Note: the PDK is modified. The flow below ran on IHP SG13G2 with a modified .lib file, in which the cells' delays, pin capacitances and power were randomly rescaled. The results are therefore not those of the original IHP SG13G2. The other PDK files (.lef, .gds, wire RC) are unchanged.

## config.mk

```make
export PLATFORM = ihp-sg13g2
export DESIGN_NAME = alu_slice_responder
export DESIGN_NICKNAME = d
export VERILOG_FILES = /design/src/rtl/alu_slice_responder.sv
export SDC_FILE = /design/constraint.sdc
export NUM_CORES = 1
export LEC_CHECK = 0
export ABC_AREA = 1
export BUFFER_PORTS_ARGS = -buffer_cell sg13g2_buf_4
export CAP_MARGIN = 5
export CORE_MARGIN = 20
export CORE_UTILIZATION = 57
export CTS_CLUSTER_DIAMETER = 40
export DETAILED_ROUTE_END_ITERATION = 10
export LIB_FILES = /design/modified/sg13g2_stdcell_typ_1p20V_25C.lib
export MAX_ROUTING_LAYER = Metal4
export PLACE_DENSITY = 0.82
export RECOVER_POWER = 25
export SYNTH_ARGS = -nofsm -noshare
export SYNTH_HDL_FRONTEND = slang
export SYNTH_SLANG_ARGS = --single-unit
```

## constraint.sdc

```tcl
create_clock -name clk -period 2.3 [get_ports clk]
set_input_delay 0.345 -clock clk [delete_from_list [all_inputs] [get_ports clk]]
set_output_delay 0.345 -clock clk [all_outputs]
set_load 0.01 [all_outputs]
```

## src/rtl/alu_slice_responder.sv

```systemverilog
// Purpose: responder-side ALU that evaluates ADD/SUB/XOR/SLT/AND/NAND/NOR/OR in SLICE_W-bit slices.
// Latency: accept at edge k, resp_valid rises after edge k+N (N = 32/SLICE_W); N+2 cycles per op minimum.
// Backpressure: req_ready only in IDLE; response held stable in DONE until resp_ready.
module alu_slice_responder #(
  parameter int SLICE_W = 8,
  parameter int COUNT_W = 16
) (
  input  logic               clk,
  input  logic               reset,
  input  logic               req_valid,
  output logic               req_ready,
  input  logic [2:0]         req_command,
  input  logic [31:0]        req_operand_a,
  input  logic [31:0]        req_operand_b,
  output logic               resp_valid,
  input  logic               resp_ready,
  output logic [31:0]        resp_result,
  output logic               resp_carryout,
  output logic               resp_zero,
  output logic               resp_overflow,
  output logic               busy,
  output logic [COUNT_W-1:0] op_count
);

  localparam int N     = 32 / SLICE_W;
  localparam int IDX_W = (N > 1) ? $clog2(N) : 1;

  localparam logic [2:0] CMD_ADD  = 3'd0;
  localparam logic [2:0] CMD_SUB  = 3'd1;
  localparam logic [2:0] CMD_XOR  = 3'd2;
  localparam logic [2:0] CMD_SLT  = 3'd3;
  localparam logic [2:0] CMD_AND  = 3'd4;
  localparam logic [2:0] CMD_NAND = 3'd5;
  localparam logic [2:0] CMD_NOR  = 3'd6;
  localparam logic [2:0] CMD_OR   = 3'd7;

  typedef enum logic [1:0] {IDLE, EXEC, DONE} state_t;

  state_t             state;
  logic [2:0]         cmd_q;
  logic [31:0]        a_q;
  logic [31:0]        b_q;
  logic [IDX_W-1:0]   idx;
  logic               carry_q;

  logic [31:0]        base;
  logic [SLICE_W-1:0] a_s;
  logic [SLICE_W-1:0] b_s;
  logic [SLICE_W-1:0] b_eff;
  logic [SLICE_W-1:0] slice_res;
  logic [SLICE_W:0]   sum_w;
  logic               is_sub;
  logic               is_addsub;
  logic               c_top_in;
  logic               ovf;
  logic               lt;
  logic               last;
  logic [31:0]        res_next;

  assign req_ready  = (state == IDLE);
  assign resp_valid = (state == DONE);
  assign busy       = (state != IDLE);

  // Slice datapath: one narrow adder plus bitwise ops on the current slice.
  always_comb begin
    base      = 32'(idx) * 32'(SLICE_W);
    a_s       = a_q[base +: SLICE_W];
    b_s       = b_q[base +: SLICE_W];
    is_sub    = (cmd_q == CMD_SUB) || (cmd_q == CMD_SLT);
    is_addsub = (cmd_q == CMD_ADD) || (cmd_q == CMD_SUB);
    b_eff     = is_sub ? ~b_s : b_s;
    sum_w     = {1'b0, a_s} + {1'b0, b_eff} + {{SLICE_W{1'b0}}, carry_q};
    // Carry into the slice's top bit recovered from the sum bit itself.
    c_top_in  = a_s[SLICE_W-1] ^ b_eff[SLICE_W-1] ^ sum_w[SLICE_W-1];
    ovf       = c_top_in ^ sum_w[SLICE_W];
    lt        = sum_w[SLICE_W-1] ^ ovf;
    case (cmd_q)
      CMD_XOR:  slice_res = a_s ^ b_s;
      CMD_AND:  slice_res = a_s & b_s;
      CMD_NAND: slice_res = ~(a_s & b_s);
      CMD_NOR:  slice_res = ~(a_s | b_s);
      CMD_OR:   slice_res = a_s | b_s;
      default:  slice_res = sum_w[SLICE_W-1:0];
    endcase
    res_next = resp_result;
    res_next[base +: SLICE_W] = slice_res;
    last = (idx == IDX_W'(N - 1));
  end

  // Control FSM with registered result, flags and completed-op counter.
  always_ff @(posedge clk) begin
    if (reset) begin
      state         <= IDLE;
      cmd_q         <= '0;
      a_q           <= '0;
      b_q           <= '0;
      idx           <= '0;
      carry_q       <= 1'b0;
      resp_result   <= '0;
      resp_carryout <= 1'b0;
      resp_zero     <= 1'b0;
      resp_overflow <= 1'b0;
      op_count      <= '0;
    end else begin
      case (state)
        IDLE: begin
          if (req_valid) begin
            cmd_q   <= req_command;
            a_q     <= req_operand_a;
            b_q     <= req_operand_b;
            idx     <= '0;
            carry_q <= (req_command == CMD_SUB) || (req_command == CMD_SLT);
            state   <= EXEC;
          end
        end
        EXEC: begin
          resp_result <= res_next;
          carry_q     <= sum_w[SLICE_W];
          idx         <= idx + 1'b1;
          if (last) begin
            if (cmd_q == CMD_SLT) begin
              resp_result <= {31'b0, lt};
              resp_zero   <= ~lt;
            end else begin
              resp_zero   <= (res_next == 32'd0);
            end
            resp_carryout <= is_addsub & sum_w[SLICE_W];
            resp_overflow <= is_addsub & ovf;
            state         <= DONE;
          end
        end
        DONE: begin
          if (resp_ready) begin
            op_count <= op_count + 1'b1;
            state    <= IDLE;
          end
        end
        default: state <= IDLE;
      endcase
    end
  end

endmodule

```

## ihp-sg13g2_excerpts/config.mk

```make
# Some lines of ihp-sg13g2/config.mk
# A value set with ?= is a default, which the design's own settings replace.
export DONT_USE_CELLS += \
sg13g2_lgcp_1 \
sg13g2_sighold \
sg13g2_slgcp_1 \
sg13g2_dfrbp_2
export CORE_MARGIN ?= 17.5
export PLACE_DENSITY ?= 0.65
export MIN_ROUTING_LAYER    ?= Metal2
export MAX_ROUTING_LAYER    ?= Metal5
```

## ihp-sg13g2_excerpts/tech.lef

```lef
# Some lines of ihp-sg13g2/lef/sg13g2_tech.lef
LAYER Metal2
  TYPE ROUTING ;
  DIRECTION VERTICAL ;
  PITCH 0.48 ;
  WIDTH 0.20 ;
END Metal2
LAYER Metal3
  TYPE ROUTING ;
  DIRECTION HORIZONTAL ;
  PITCH 0.42 ;
  WIDTH 0.20 ;
END Metal3
LAYER Metal4
  TYPE ROUTING ;
  DIRECTION VERTICAL ;
  PITCH 0.48 ;
  WIDTH 0.20 ;
END Metal4
LAYER Metal5
  TYPE ROUTING ;
  DIRECTION HORIZONTAL ;
  PITCH 0.42 ;
  WIDTH 0.20 ;
END Metal5
# Some lines of ihp-sg13g2/lef/sg13g2_stdcell.lef
SITE CoreSite
  CLASS CORE ;
  SIZE 0.48 BY 3.78 ;
END CoreSite
```

## ihp-sg13g2_excerpts/setRC.tcl

```tcl
# Some lines of ihp-sg13g2/setRC.tcl
# Resistance in kohm and capacitance in pF, per um of wire. Final timing uses extracted values instead.
set_layer_rc -layer Metal2 -resistance 2.53519E-03 -capacitance 1.69121E-04
set_layer_rc -layer Metal3 -resistance 1.54329E-03 -capacitance 1.82832E-04
set_layer_rc -layer Metal4 -resistance 6.31424E-04 -capacitance 1.66454E-04
set_layer_rc -layer Metal5 -resistance 6.84051E-04 -capacitance 8.57431E-05
set_wire_rc -signal -resistance 2.07259E-03 -capacitance 1.73072E-04
set_wire_rc -clock -resistance 2.48603E-03 -capacitance 1.44812E-04
```

## ihp-sg13g2_excerpts/modified/cells.lib

```liberty
/* Modified .lib (not the original IHP SG13G2 values) */
/* An excerpt, not the whole library; the values are the modified ones that the flow read. Cells:
   for some kinds of gate, the type with the most instances after synthesis of the first run. Some
   cells of the worst setup path after synthesis of the first run are included. Some of that path's
   arcs have their delay table, with only the index points near the path's slews and loads. Of an
   arc's conditions, only those that set its delay on the path are kept. Further tables are
   examples, with their first few index points only. Everything else is left out. */
/* /design/modified/sg13g2_stdcell_typ_1p20V_25C.lib (modified) */
library (sg13g2_stdcell_typ_1p20V_25C) {
  delay_model : table_lookup;
  capacitive_load_unit (1,pf);
  leakage_power_unit : "1pW";
  time_unit : "1ns";
  voltage_unit : "1V";
  nom_voltage : 1.2;
  power_lut_template (POWER_7x7ds1) {
    variable_1 : input_transition_time;
    variable_2 : total_output_net_capacitance;
  }
  lu_table_template (TIMING_DELAY_7x7ds1) {
    variable_1 : input_net_transition;
    variable_2 : total_output_net_capacitance;
  }
  power_lut_template (passive_POWER_7x1ds1) {
    variable_1 : input_transition_time;
  }
  cell (sg13g2_a21oi_1) {
    area : 9.072;
    cell_leakage_power : 76.6996;
    pin (Y) {
      direction : "output";
      function : "!((A1*A2)+B1)";
      internal_power () {
        related_pin : "B1";
        rise_power (POWER_7x7ds1) {
          index_1 ("0.0186, 0.0966, 0.174");
          index_2 ("0.001, 0.0234");
          values ( \
            "0.00205045, 0.00245955", \
            "0.0019961, 0.00223201", \
            "0.0021369, 0.00216202" \
          );
        }
      }
    }
    pin (A1) {
      direction : "input";
      capacitance : 0.00220016;
    }
    pin (A2) {
      direction : "input";
      capacitance : 0.00222613;
    }
    pin (B1) {
      direction : "input";
      capacitance : 0.00210115;
    }
  }
  cell (sg13g2_a21oi_2) {
    area : 14.5152;
    pin (Y) {
      direction : "output";
      function : "!((A1*A2)+B1)";
      timing () {
        related_pin : "B1";
        timing_sense : negative_unate;
        timing_type : combinational;
        when : "(A1 * !A2)";
        cell_rise (TIMING_DELAY_7x7ds1) {
          index_1 ("0.0186, 0.0966, 0.174");
          index_2 ("0.001, 0.0468");
          values ( \
            "0.0337673, 0.148846", \
            "0.0554856, 0.178445", \
            "0.0681819, 0.206921" \
          );
        }
      }
    }
    pin (A1) {
      direction : "input";
      capacitance : 0.00424352;
    }
    pin (A2) {
      direction : "input";
      capacitance : 0.0044386;
    }
    pin (B1) {
      direction : "input";
      capacitance : 0.00411728;
    }
  }
  cell (sg13g2_and3_2) {
    area : 12.7008;
    cell_leakage_power : 134.535;
    pin (X) {
      direction : "output";
      function : "(A*B*C)";
      timing () {
        related_pin : "C";
        timing_sense : positive_unate;
        timing_type : combinational;
        cell_rise (TIMING_DELAY_7x7ds1) {
          index_1 ("0.0186, 0.0966, 0.174");
          index_2 ("0.001, 0.0468");
          values ( \
            "0.132512, 0.226756", \
            "0.164335, 0.258873", \
            "0.188591, 0.284447" \
          );
        }
      }
    }
    pin (A) {
      direction : "input";
      capacitance : 0.00260555;
    }
    pin (B) {
      direction : "input";
      capacitance : 0.00257444;
    }
    pin (C) {
      direction : "input";
      capacitance : 0.0025784;
    }
  }
  cell (sg13g2_buf_1) {
    area : 7.2576;
    cell_leakage_power : 59.5712;
    pin (X) {
      direction : "output";
      function : "A";
      timing () {
        related_pin : "A";
        timing_sense : positive_unate;
        timing_type : combinational;
        cell_rise (TIMING_DELAY_7x7ds1) {
          index_1 ("0.0186, 0.0966, 0.174");
          index_2 ("0.001, 0.0234, 0.039");
          values ( \
            "0.0407547, 0.0945583, 0.130291", \
            "0.0680389, 0.122367, 0.158157", \
            "0.0851062, 0.140039, 0.175761" \
          );
        }
      }
    }
    pin (A) {
      direction : "input";
      capacitance : 0.0024671;
    }
  }
  cell (sg13g2_dfrbpq_1) {
    area : 48.9888;
    cell_leakage_power : 484.99;
    pin (Q) {
      direction : "output";
      function : "IQ";
      timing () {
        related_pin : "CLK";
        timing_sense : non_unate;
        timing_type : rising_edge;
        cell_rise (TIMING_DELAY_7x7ds1) {
          index_1 ("0.0186, 0.0966, 0.174");
          index_2 ("0.001, 0.0234");
          values ( \
            "0.114108, 0.161736", \
            "0.141535, 0.189582", \
            "0.160273, 0.208232" \
          );
        }
      }
    }
    pin (CLK) {
      direction : "input";
      capacitance : 0.00265889;
      internal_power () {
        rise_power (passive_POWER_7x1ds1) {
          index_1 ("0.0186, 0.0966");
          values ( \
            "0.0156865, 0.0151379" \
          );
        }
      }
    }
    pin (D) {
      direction : "input";
      capacitance : 0.00136284;
    }
    pin (RESET_B) {
      direction : "input";
      capacitance : 0.00488319;
    }
    ff (IQ,IQN) {
      clear : "RESET_B'";
      clocked_on : "CLK";
      next_state : "D";
    }
  }
  cell (sg13g2_inv_1) {
    area : 5.4432;
    cell_leakage_power : 64.2633;
    pin (Y) {
      direction : "output";
      function : "!(A)";
    }
    pin (A) {
      direction : "input";
      capacitance : 0.00272408;
    }
  }
  cell (sg13g2_inv_4) {
    area : 10.8864;
    pin (Y) {
      direction : "output";
      function : "!(A)";
      timing () {
        related_pin : "A";
        timing_sense : negative_unate;
        timing_type : combinational;
        cell_rise (TIMING_DELAY_7x7ds1) {
          index_1 ("0.0186, 0.0966");
          index_2 ("0.001, 0.0936");
          values ( \
            "0.0193836, 0.0979151", \
            "0.0360366, 0.147116" \
          );
        }
      }
    }
    pin (A) {
      direction : "input";
      capacitance : 0.01066;
    }
  }
  cell (sg13g2_nand2_1) {
    area : 7.2576;
    cell_leakage_power : 49.5598;
    pin (Y) {
      direction : "output";
      function : "!(A*B)";
    }
    pin (A) {
      direction : "input";
      capacitance : 0.00213559;
    }
    pin (B) {
      direction : "input";
      capacitance : 0.00220381;
    }
  }
  cell (sg13g2_nand2_2) {
    area : 10.8864;
    pin (Y) {
      direction : "output";
      function : "!(A*B)";
      timing () {
        related_pin : "A";
        timing_sense : negative_unate;
        timing_type : combinational;
        cell_fall (TIMING_DELAY_7x7ds1) {
          index_1 ("0.0186, 0.0966");
          index_2 ("0.001, 0.0468");
          values ( \
            "0.0266486, 0.123348", \
            "0.0467176, 0.16309" \
          );
        }
      }
    }
    pin (A) {
      direction : "input";
      capacitance : 0.0041378;
    }
    pin (B) {
      direction : "input";
      capacitance : 0.00422772;
    }
  }
  cell (sg13g2_nor2_1) {
    area : 7.2576;
    cell_leakage_power : 97.0205;
    pin (Y) {
      direction : "output";
      function : "!(A+B)";
      timing () {
        related_pin : "A";
        timing_sense : negative_unate;
        timing_type : combinational;
        cell_rise (TIMING_DELAY_7x7ds1) {
          index_1 ("0.0186, 0.0966");
          index_2 ("0.001, 0.0234, 0.039");
          values ( \
            "0.0511764, 0.210959, 0.320489", \
            "0.0800449, 0.248929, 0.358828" \
          );
        }
      }
    }
    pin (A) {
      direction : "input";
      capacitance : 0.0026758;
    }
    pin (B) {
      direction : "input";
      capacitance : 0.00256877;
    }
  }
  cell (sg13g2_o21ai_1) {
    area : 9.072;
    cell_leakage_power : 100.046;
    pin (Y) {
      direction : "output";
      function : "!((A1+A2)*B1)";
      timing () {
        related_pin : "A2";
        timing_sense : negative_unate;
        timing_type : combinational;
        cell_fall (TIMING_DELAY_7x7ds1) {
          index_1 ("0.0186, 0.0966, 0.174");
          index_2 ("0.001, 0.0234");
          values ( \
            "0.0432546, 0.14704", \
            "0.0688222, 0.185615", \
            "0.0827984, 0.217417" \
          );
        }
      }
      internal_power () {
        related_pin : "B1";
        rise_power (POWER_7x7ds1) {
          index_1 ("0.0186, 0.0966, 0.174");
          index_2 ("0.001, 0.0234, 0.039");
          values ( \
            "0.00224398, 0.00292447, 0.00291437", \
            "0.00204077, 0.00261173, 0.00266336", \
            "0.00223724, 0.00242005, 0.00260073" \
          );
        }
      }
    }
    pin (A1) {
      direction : "input";
      capacitance : 0.00316926;
    }
    pin (A2) {
      direction : "input";
      capacitance : 0.00314016;
    }
    pin (B1) {
      direction : "input";
      capacitance : 0.00301705;
    }
  }
  cell (sg13g2_tiehi) {
    area : 7.2576;
    cell_leakage_power : 65.6147;
    pin (L_HI) {
      direction : "output";
      function : "1";
    }
  }
  cell (sg13g2_xnor2_1) {
    area : 14.5152;
    cell_leakage_power : 157.761;
    pin (Y) {
      direction : "output";
      function : "!(A^B)";
      timing () {
        related_pin : "A";
        timing_sense : non_unate;
        timing_type : combinational;
        cell_rise (TIMING_DELAY_7x7ds1) {
          index_1 ("0.0186, 0.0966");
          index_2 ("0.001, 0.0234");
          values ( \
            "0.042429, 0.145404", \
            "0.0639115, 0.170495" \
          );
        }
      }
    }
    pin (A) {
      direction : "input";
      capacitance : 0.00444121;
    }
    pin (B) {
      direction : "input";
      capacitance : 0.00401976;
    }
  }
}
```

The following results are with the modified .lib, not the original.
### After elaboration in Yosys (flattened, before gate mapping)

Index checks and enable logic that the tools add are counted.

| cells by class | value |
|---|---|
| add/sub/neg operators | 5 |
| equal/unequal tests | 15 |
| shift operators | 4 |
| muxes and demuxes | 14 |
| bitwise logic cells | 13 |
| reduce and logical (&&, ||, !) cells | 13 |

Operator list:

| operator | count |
|---|---|
| $mux W32 | 2 |
| $shiftx A32 B6 Y8 | 2 |
| $pmux W8 S5 | 1 |
| $neg A5 Y34 | 1 |
| $shift A8 B34 Y32 const A | 1 |
| $shiftx A8 B34 Y32 | 1 |
| $bwmux W32 | 1 |
| $logic_not A32 Y1 | 1 |
| $not A8 Y8 | 3 |
| $add A16 B1 Y16 const B | 1 |
| $eq A3 B3 Y1 const B | 4 |
| $add A8 B8 Y9 | 1 |
| $add A9 B1 Y9 | 1 |
| $eq A3 B2 Y1 const B | 3 |
| $and A8 B8 Y8 | 1 |
| $mux W2 | 4 |
| $mux W8 | 1 |
| $or A8 B8 Y8 | 1 |
| $reduce_and A2 Y1 | 4 |
| $xor A8 B8 Y8 | 1 |
| $eq A3 B1 Y1 const B | 2 |
| $pmux W2 S3 | 1 |
| $eq A2 B2 Y1 const B | 2 |
| $ne A2 B2 Y1 const B | 2 |
| 14 further kinds | 22 |

| word-level totals | value |
|---|---|
| register bits after elaboration | 123 |
| input port bits | 71 |
| output and inout port bits | 54 |
| word-level logic and storage cells | 75 |

### Logic depth before layout (Yosys ltp)

Gate-level depths: netlist of the first run.

| logic depth | value |
|---|---|
| depth after elaboration | 10 |
| gate-level depth with buffers | 33 |
| depth with buffers taken out | 33 |

### Least setup slack after synthesis of the first run

OpenSTA, ideal clock, no wires.

| timing | value |
|---|---|
| kind | in2reg |
| start point | input resp_ready |
| end point | register op_count[15] |
| arrival | 1.751 ns |
| data required time | 2.213 ns |
| setup slack | 0.462 ns |
| cell stages on the path | 31 |
| path buffers | 0 |
| cells stage by stage | and3_2 -> nand2_2 -> inv_4 -> nand2_2 -> inv_4 -> nand2_2 -> inv_4 -> nand2_2 -> inv_4 -> nand2_2 -> inv_4 -> nand2_2 -> inv_4 -> nand2_2 -> inv_4 -> nand2_2 -> inv_4 -> nand2_2 -> inv_4 -> nand2_2 -> inv_4 -> nand2_2 -> inv_4 -> nand2_2 -> inv_4 -> nand2_2 -> inv_4 -> nand2_2 -> inv_4 -> o21ai_1 -> a21oi_2 |

RTL lines:

| element | RTL line | source |
|---|---|---|
| from (decl) | 16 | `input logic resp_ready,` |
| to (signal assigned) | 134 | `op_count <= op_count + 1'b1;` |
| to (decl) | 22 | `output logic [COUNT_W-1:0] op_count` |

### Worst setup path after layout of the first run

| timing | value |
|---|---|
| start point | register idx[0] |
| end point | register resp_zero |

| between the ends | value |
|---|---|
| longest elaborated chain between the ends | 10 |
| elaborated cells on any way between the ends | 25 |
| those cells by class | add/sub: 3; eq/ne: 1; shift: 4; mux: 4; bitwise: 11; reduce/logical: 2 |

Ends and longest elaborated chain:

| element | RTL line | source |
|---|---|---|
| from (decl) | 43 | `logic [IDX_W-1:0] idx;` |
| from (signal assigned) | 119 | `idx <= idx + 1'b1;` |
| $shiftx A32 B6 Y8 | 68 | `b_s = b_q[base +: SLICE_W];` |
| $not A8 Y8 | 71 | `b_eff = is_sub ? ~b_s : b_s;` |
| $mux W8 | 71 |  |
| $add A8 B8 Y9 | 72 | `sum_w = {1'b0, a_s} + {1'b0, b_eff} + {{SLICE_W{1'b0}}, carry_q};` |
| $add A9 B1 Y9 | 72 |  |
| $pmux W8 S5 or $xor A1 B1 Y1 (tied branches) | 77, 74 |  |
| $shiftx A8 B34 Y32 or $xor A1 B1 Y1 (tied branches) | 86, 75 |  |
| $bwmux W32 or $xor A1 B1 Y1 (tied branches) | 86, 76 |  |
| $logic_not A32 Y1 or $not A1 Y1 (tied branches) | 125, 123 |  |
| $mux W1 | 121 | `if (cmd_q == CMD_SLT) begin` |
| to (signal assigned) | 123 | `resp_zero <= ~lt;` |
| to (signal assigned) | 125 | `resp_zero <= (res_next == 32'd0);` |
| to (decl) | 19 | `output logic resp_zero,` |

Parallel ways exist; a longest one is shown, timed or not.
A chain may end at the register's enable or synchronous reset.

### The excerpt's cells in the synthesized netlist of the first run

Cells by type:

| cell | count | total area (µm²) |
|---|---|---|
| a21oi_1 | 135 | 1224.7 |
| nand2_1 | 135 | 979.8 |
| dfrbpq_1 | 123 | 6025.6 |
| o21ai_1 | 111 | 1007.0 |
| inv_1 | 95 | 517.1 |
| nor2_1 | 51 | 370.1 |
| buf_1 | 43 | 312.1 |
| nand2_2 | 30 | 326.6 |
| xnor2_1 | 18 | 261.3 |
| inv_4 | 18 | 196.0 |
| a21oi_2 | 8 | 116.1 |
| and3_2 | 1 | 12.7 |
| tiehi | 1 | 7.3 |
| types not in the excerpt (16) | 131 | 1366.0 |
| total | 900 | 12722.3 |

### Cell delays on the worst setup path before layout of the first run

OpenSTA, ideal clock, no wires.

| launch | value |
|---|---|
| kind | in2reg |
| arrival at the input port | 0.3450 ns |

Arcs:

| cell | timing arc | transitions | input transition (ns) | output load (pF) | arc delay (ns) | output arrival (ns) |
|---|---|---|---|---|---|---|
| and3_2 | C to X | rise to rise | 0.0000 | 0.0101 | 0.1437 | 0.4887 |
| nand2_2 | A to Y | rise to fall | 0.0519 | 0.0105 | 0.0570 | 0.5457 |
| inv_4 | A to Y | fall to rise | 0.0468 | 0.0095 | 0.0337 | 0.5794 |
| nand2_2 | A to Y | rise to fall | 0.0261 | 0.0105 | 0.0490 | 0.6283 |
| inv_4 | A to Y | fall to rise | 0.0446 | 0.0095 | 0.0331 | 0.6614 |
| nand2_2 | A to Y | rise to fall | 0.0256 | 0.0105 | 0.0488 | 0.7102 |
| inv_4 | A to Y | fall to rise | 0.0446 | 0.0095 | 0.0331 | 0.7433 |
| nand2_2 | A to Y | rise to fall | 0.0256 | 0.0105 | 0.0488 | 0.7922 |
| inv_4 | A to Y | fall to rise | 0.0446 | 0.0095 | 0.0331 | 0.8253 |
| nand2_2 | A to Y | rise to fall | 0.0256 | 0.0105 | 0.0488 | 0.8741 |
| inv_4 | A to Y | fall to rise | 0.0446 | 0.0095 | 0.0331 | 0.9072 |
| nand2_2 | A to Y | rise to fall | 0.0256 | 0.0105 | 0.0488 | 0.9560 |
| (+7 left out) | - | - | - | - | - | - |
| nand2_2 | A to Y | rise to fall | 0.0256 | 0.0105 | 0.0488 | 1.2837 |
| inv_4 | A to Y | fall to rise | 0.0446 | 0.0095 | 0.0331 | 1.3168 |
| nand2_2 | A to Y | rise to fall | 0.0256 | 0.0105 | 0.0488 | 1.3656 |
| inv_4 | A to Y | fall to rise | 0.0446 | 0.0095 | 0.0331 | 1.3987 |
| nand2_2 | A to Y | rise to fall | 0.0256 | 0.0105 | 0.0488 | 1.4475 |
| inv_4 | A to Y | fall to rise | 0.0446 | 0.0095 | 0.0331 | 1.4806 |
| nand2_2 | A to Y | rise to fall | 0.0256 | 0.0105 | 0.0488 | 1.5294 |
| inv_4 | A to Y | fall to rise | 0.0446 | 0.0101 | 0.0338 | 1.5632 |
| nand2_2 | A to Y | rise to fall | 0.0264 | 0.0105 | 0.0490 | 1.6123 |
| inv_4 | A to Y | fall to rise | 0.0448 | 0.0105 | 0.0341 | 1.6464 |
| o21ai_1 | A2 to Y | rise to fall | 0.0268 | 0.0040 | 0.0601 | 1.7065 |
| a21oi_2 | B1 to Y | fall to rise | 0.0523 | 0.0014 | 0.0441 | 1.7506 |

| at the end point | value |
|---|---|
| arrival | 1.7506 ns |
| data required time | 2.2128 ns |
| setup slack | 0.4622 ns |

The following results are with the modified .lib, not the original.
==> metrics.txt, run 1 <==
Final Max Slew Viols 0; status finished, violations left; DR iter-0 viols 300; Avg Synthesized Cell Area 14.14 sq um; H-Tree Depth 5; # DRC 0; max_slew headroom 0.7698; post-DP HPWL around 22 mm; Syn. warnings 1; setup violators final 0; die height about 190 um; crit path kind reg -> reg; total track usage 0.1494; Layout Nets 1293; critical path launch point idx[0]; Tapcells 0; WL per Instance 23.49 um; Max Root-Sink Buffers 3; max-fanout violation count 1; DRT Metal2 WL approximately 15 mm; Synth cell types 29; Inst Count DP roughly 1.2k; final cell count without fillers between 1k and 1.5k; clk sinks between 100 and 150; total of max-cap violations 0; num rows 38; Seq/Total Area, Yosys 0.4736; Final Hold Fails 0; Final Cycle Share 0.9132; share of Yosys cell area claimed by the top area cell type 0.4736; CTS clk-pin slew, worst paths approximately 0.020 ns; post-synth top area cell dfrbpq_1; Final Core Density 0.7901; post-synthesis cell count 900; failing checks max-fanout violations; Worst Path Max Fanout 8; Final Worst Setup Slack 0.1997 ns; pre-CTS setup slack 0.1669 ns; Worst Hold Launch reset; Layout area overhead 32.73%; WP data arrival 2.30 ns; min cycle time layout approximately 2.1 ns; Power Density about 550 mW/mm^2; CTS buffer count 49; Root Driver buf_8; core area 0.02137 sq mm; Area after DPL 0.01546 sq mm; Die Wd 189.4 um; first-pass GRT wire length approximately 45 mm; CTS tree done; post-synthesis register bit count 123; Setup crit end kind flop; Area contributors post-synth dfrbpq_1 (47%), a21oi_1 (9.6%), o21ai_1 (7.9%), nand2_1 (7.7%), inv_1 (4.1%); ANT cells 0; reg-to-reg startpoint idx[0]; area occupied by multi-input gates around 0.0055 sq mm; final WL 28.77 mm; Final Instance Area 0.01689 sq mm; leakage power 0.3548 uW; crit path launch type flop; initial antenna violation count 0; critical path data required time 2.50 ns; hold crit path type in -> reg; Initial DRT Pass Iterations 5; I/O pin count ~130; Post-DRT Antenna Nets 0; register-to-register setup slack 0.20 ns; Port Buf Inserts 124; via density per instance 5.571; Mapped Area 0.01272 sq mm; vias in the first global route 6928; Metal4 WL between 1 and 1.5 mm; Skew-Pair Late Insertion Delay 0.31 ns; worst-margin pin slew 0.5772 ns; die area 0.03587 sq mm; Starting Density 0.5952; fmax around 480 MHz; fillers 954; largest net degree at the start of global routing 17; Setup Skew 0.01800 ns; vias between 6k and 7k; Max rail drop VDD 8.712 mV; FF/Latch Area about 0.006 sq mm; Metal3 WL 12.59 mm; share of cells above drive strength 1 0.1739; placer congestion estimate 0.6695; total gr overflow 0
[logic make-up after synthesis]
logic type      synth area share
compound gates            0.1999
xor+xnor                 0.02624
buf+inv                  0.09441
flops                     0.4736
other cells            0.0005705
simple gates              0.2052
[cells in the final DEF (no fill, tap or decap), types with 17 or more instances in the layout]
cell      netlist  final
inv_4          18     18
xnor2_1        18     18
a21oi_1       135    134
nand3_1        28     28
inv_1          95     96
buf_4           4     84
tiehi           1    123
nor2_1         51     52
nand2b_1       28     28
buf_1          43    101
dfrbpq_1      123    122
nor3_1         17     17
o21ai_1       111    111
buf_8           3     34
nand2_2        30     31
nand2_1       135    134
[flip-flops by register name, indices dropped and copies added, names as in the netlist]
signal and cells:
a_q 32, b_q 32, resp_result 32, op_count 16, cmd_q 3, idx 2
state 2, carry_q 1, resp_carryout 1, resp_overflow 1, resp_zero 1
[final cells by class]
| type | instances | share of cell area |
|---|---|---|
| clock buffers | 54 | 0.09176 |
| inverters | 117 | 0.04384 |
| multi-input cells | 607 | 0.3253 |
| flip-flops and latches | 123 | 0.3569 |
| tie cells | 123 | 0.05286 |
| repair buffers | 201 | 0.1293 |
[repair_timing]
item | 4_1_cts | 5_1_grt
hold buffers | 0 | 0
hold endpoints to repair | 0 | 0
setup endpoints to repair | 0 | 1
resized for setup | 0 | 9
setup buffers | 0 | 7
[cells in the mapped netlist]
master      n
a22oi_1     6
buf_2       2
nand3b_1    2
and3_2      1
inv_1      95
nor2b_1    11
buf_4       4
nor2_2      9
nand4_1     1
nand2b_2    1
inv_2       4
xnor2_1    18
xor2_1      5
dfrbpq_1  123
buf_1      43
nand2_2    30
a21oi_1   135
nand2_1   135
nor4_1      1
nor3_1     17
inv_4      18
a21oi_2     8
a221oi_1    9
tiehi       1
nor2_1     51
nand3_1    28
buf_8       3
nand2b_1   28
o21ai_1   111
[critical path, cell delays in order (launching register included)]
cell and delay [ns]:
dfrbpq_1 0.15, buf_4 0.10, nand2_2 0.06, inv_4 0.07, buf_8 0.07, nand2_1 0.04, o21ai_1 0.06, nor2_2 0.10
xnor2_1 0.10, xnor2_1 0.12, nand2_1 0.06, nand2_1 0.05, nand2_1 0.04, nand2_2 0.05, xor2_1 0.09, a21oi_2 0.10
a21oi_1 0.08, a21oi_1 0.07, nor2b_1 0.13, nand3_1 0.09, nor2_1 0.09, nand3_1 0.12, nor2_2 0.07, nand2_1 0.06
a21oi_2 0.05
[per-stage QoR]
stage	hold WS, ns	TNS (ns)	power, uW
floorplan	0.2019	0	4923
global placement	0.2030	0	5207
detailed placement	0.2142	0	5223
CTS	0.1843	0	9253
global route	0.1836	-0.004895	9476
finish	0.2093	0	9244
[path summary, 6_finish.rpt]
check | cells past startpoint | to
worst max-delay path | 24 | resp_zero
worst min-delay path | 2 | op_count[4]
worst max register to register | 24 | resp_zero
worst min register to register | 2 | b_q[30]
[routing by layer]
layer / vias up / GRT usage / share of wire
Metal5: - / - / 0
Metal4: 0 / 0.004462 / 0.043
Metal3: 226 / 0.1723 / 0.44
Metal2: 3042 / 0.2648 / 0.52
Metal1: 3556 / - / -
[where the power goes]
part	total, uW	internal [uW]	switching, uW
clock	4030	3170	863
combinational	835	392	443
sequential	4380	4340	45.9
No activity file was read; power rests on OpenSTA's default activity.
==> inputs of run 2 (changes only) <==
--- a/config.mk
+++ b/config.mk
@@ -8,13 +8,15 @@
 export ABC_AREA = 1
 export BUFFER_PORTS_ARGS = -buffer_cell sg13g2_buf_4
 export CAP_MARGIN = 5
+export CELL_PAD_IN_SITES_DETAIL_PLACEMENT = 1
+export CELL_PAD_IN_SITES_GLOBAL_PLACEMENT = 2
 export CORE_MARGIN = 20
-export CORE_UTILIZATION = 57
+export CORE_UTILIZATION = 36
 export CTS_CLUSTER_DIAMETER = 40
 export DETAILED_ROUTE_END_ITERATION = 10
 export LIB_FILES = /design/modified/sg13g2_stdcell_typ_1p20V_25C.lib
 export MAX_ROUTING_LAYER = Metal4
-export PLACE_DENSITY = 0.82
+export PLACE_DENSITY_LB_ADDON = 0.1
 export RECOVER_POWER = 25
 export SYNTH_ARGS = -nofsm -noshare
 export SYNTH_HDL_FRONTEND = slang
The following results are with the modified .lib, not the original.
==> metrics.txt, run 2 (same netlist as run 1, synthesis figures left out) <==
status finished, violations left; failing checks max-fanout violations; WL per Instance 25.34 um; max_slew headroom 0.7180; Final Cycle Share 0.9148; Port Buf Inserts around 120; die height 228.0 um; Final Worst Setup Slack 0.1960 ns; CTS tree done; Setup Skew 0.005790 ns; Setup crit end kind flop; most frequent cells in the layout nand2_1 (136), a21oi_1 (135), tiehi (123); final WL 31.52 mm; Final Instance Area 0.01701 sq mm; Final Hold Fails 0; Layout Nets 1312; Max rail drop VDD 12.66 mV; num rows 49; min cycle time layout 2.104 ns; fmax 475.3 MHz; vias 6533; CP max-delay cell dfrbpq_1; # DRC 0; vias in the first global route 7290; crit path kind reg -> reg; Power Density 545.2 mW/mm^2; RSZ-0062 raised after global routing false; pre-CTS setup slack just under 0.07 ns; Root Driver buf_8; Post-DRT Antenna Nets 0; commonest non-fill, non-tap cell in the layout nand2_1; Tapcells 0; Skew-Pair Late Insertion Delay 0.30 ns; max-fanout violation count 1; leakage power 1.145 uW; Die Wd 228.0 um; core area 0.03476 sq mm; Starting Density 0.3660; H-Tree Depth 5; total gr overflow 0; fillers between 2k and 3k; Area after DPL 0.01560 sq mm; top flop regs a_q (32), b_q (32), resp_result (32); first-pass GRT wire length approximately 50 mm; post-DP HPWL 25.59 mm; critical path data required time 2.52 ns; die area 0.05198 sq mm; DR iter-0 viols 184; cells along the critical path inv_4, nand2_2, buf_2, o21ai_1, a221oi_1, buf_1, nand2_1, nand2_1, a21oi_1, a221oi_1, nand2_2, a21oi_1, inv_1, nor2_1, nand3_1, nor2b_1, nand3_1, nor2_1, nand3_1, nor2_2, nand2_1, a21oi_2; CTS clk-pin slew, worst paths around 0.020 ns; setup violators final 0; Buf/Inv on CP 4; clk sinks 123; crit path launch type flop; initial antenna violation count 0; WHS approximately 0.21 ns; share of cells above drive strength 1 0.1728; max incr delay on CP 0.19 ns; via density per instance between 5 and 6; worst-margin pin slew 0.7071 ns; TNS Setup 0 ns; CTS buffer count 49; CP delay by family, top simple AND/OR/NAND/NOR gates; Final Max Slew Viols 0; ANT cells 0; largest net degree at the start of global routing 17; placer congestion estimate 0.6444; hold crit path type reg -> reg; Worst Path Max Fanout 7; Initial DRT Pass Iterations 4; total track usage 0.1148; I/O pin count 125; Max Root-Sink Buffers 3; CTS Hold Bufs 0; Layout area overhead 33.67%; Final Core Density 0.4892; total of max-cap violations 0; WP data arrival 2.32 ns
run 2: cell types whose count changed in the layout (fill, tap and decap cells not counted), moves of 2 or more:
cell | before | now
buf_1 | 101 | 116
buf_2 | 7 | 12
nand2_1 | 134 | 136
nand2_2 | 31 | 29
run 2: repair_timing:
item,4_1_cts,5_1_grt
resized for setup,0,3
setup buffers,0,7
endpoints found under the setup margin,0,1
run 2: final timing paths:
check	cells after the start	end	slack, ns	start
setup / recovery	22	resp_zero	0.20	idx[0]
hold / removal	1	op_count[15]	0.21	op_count[15]
setup reg to reg	22	resp_zero	0.20	idx[0]
hold reg to reg	1	op_count[15]	0.21	op_count[15]
run 2: layout make-up:
class / count / area, sq um / share of cell area
timing repair buffer: 220 / 2313 / 0.1360
multi-input combinational: 607 / 5481 / 0.3223
sequential: 123 / 6027 / 0.3544
tie: 123 / 892.7 / 0.05249
clock buffer: 54 / 1550 / 0.09111
inverter: 117 / 742.1 / 0.04364
run 2: worst reg2reg max path, delay by kind of cell (launching register included):
kind / cells / stage delay [ns]
AO/OA/AOI/OAI: 6 / 0.44
buffers and inverters: 4 / 0.38
AND/OR/NAND/NOR: 12 / 1.03
flip-flops: 1 / 0.19
run 2: per-stage QoR:
step / total power (uW) / instances
floorplan: 4923 / 1022
global placement: 5278 / 1183
detailed placement: 5290 / 1183
CTS: 9319 / 1237
global route: 9542 / 1244
finish: 9271 / 1244
run 2: where the power goes:
group	total [uW]	switching (uW)	internal [uW]
combinational	883	464	419
clock	4010	845	3170
sequential	4380	41.6	4340
total	9270	1350	7920
run 2: routing by layer:
metal	vias up	routed length, um	GRT usage	share of wire
Metal1	3598	-	-	-
Metal3	52	14270	0.1366	0.45
Metal5	-	0	-	0
Metal2	2883	16840	0.2016	0.53
Metal4	0	415	0	0.013
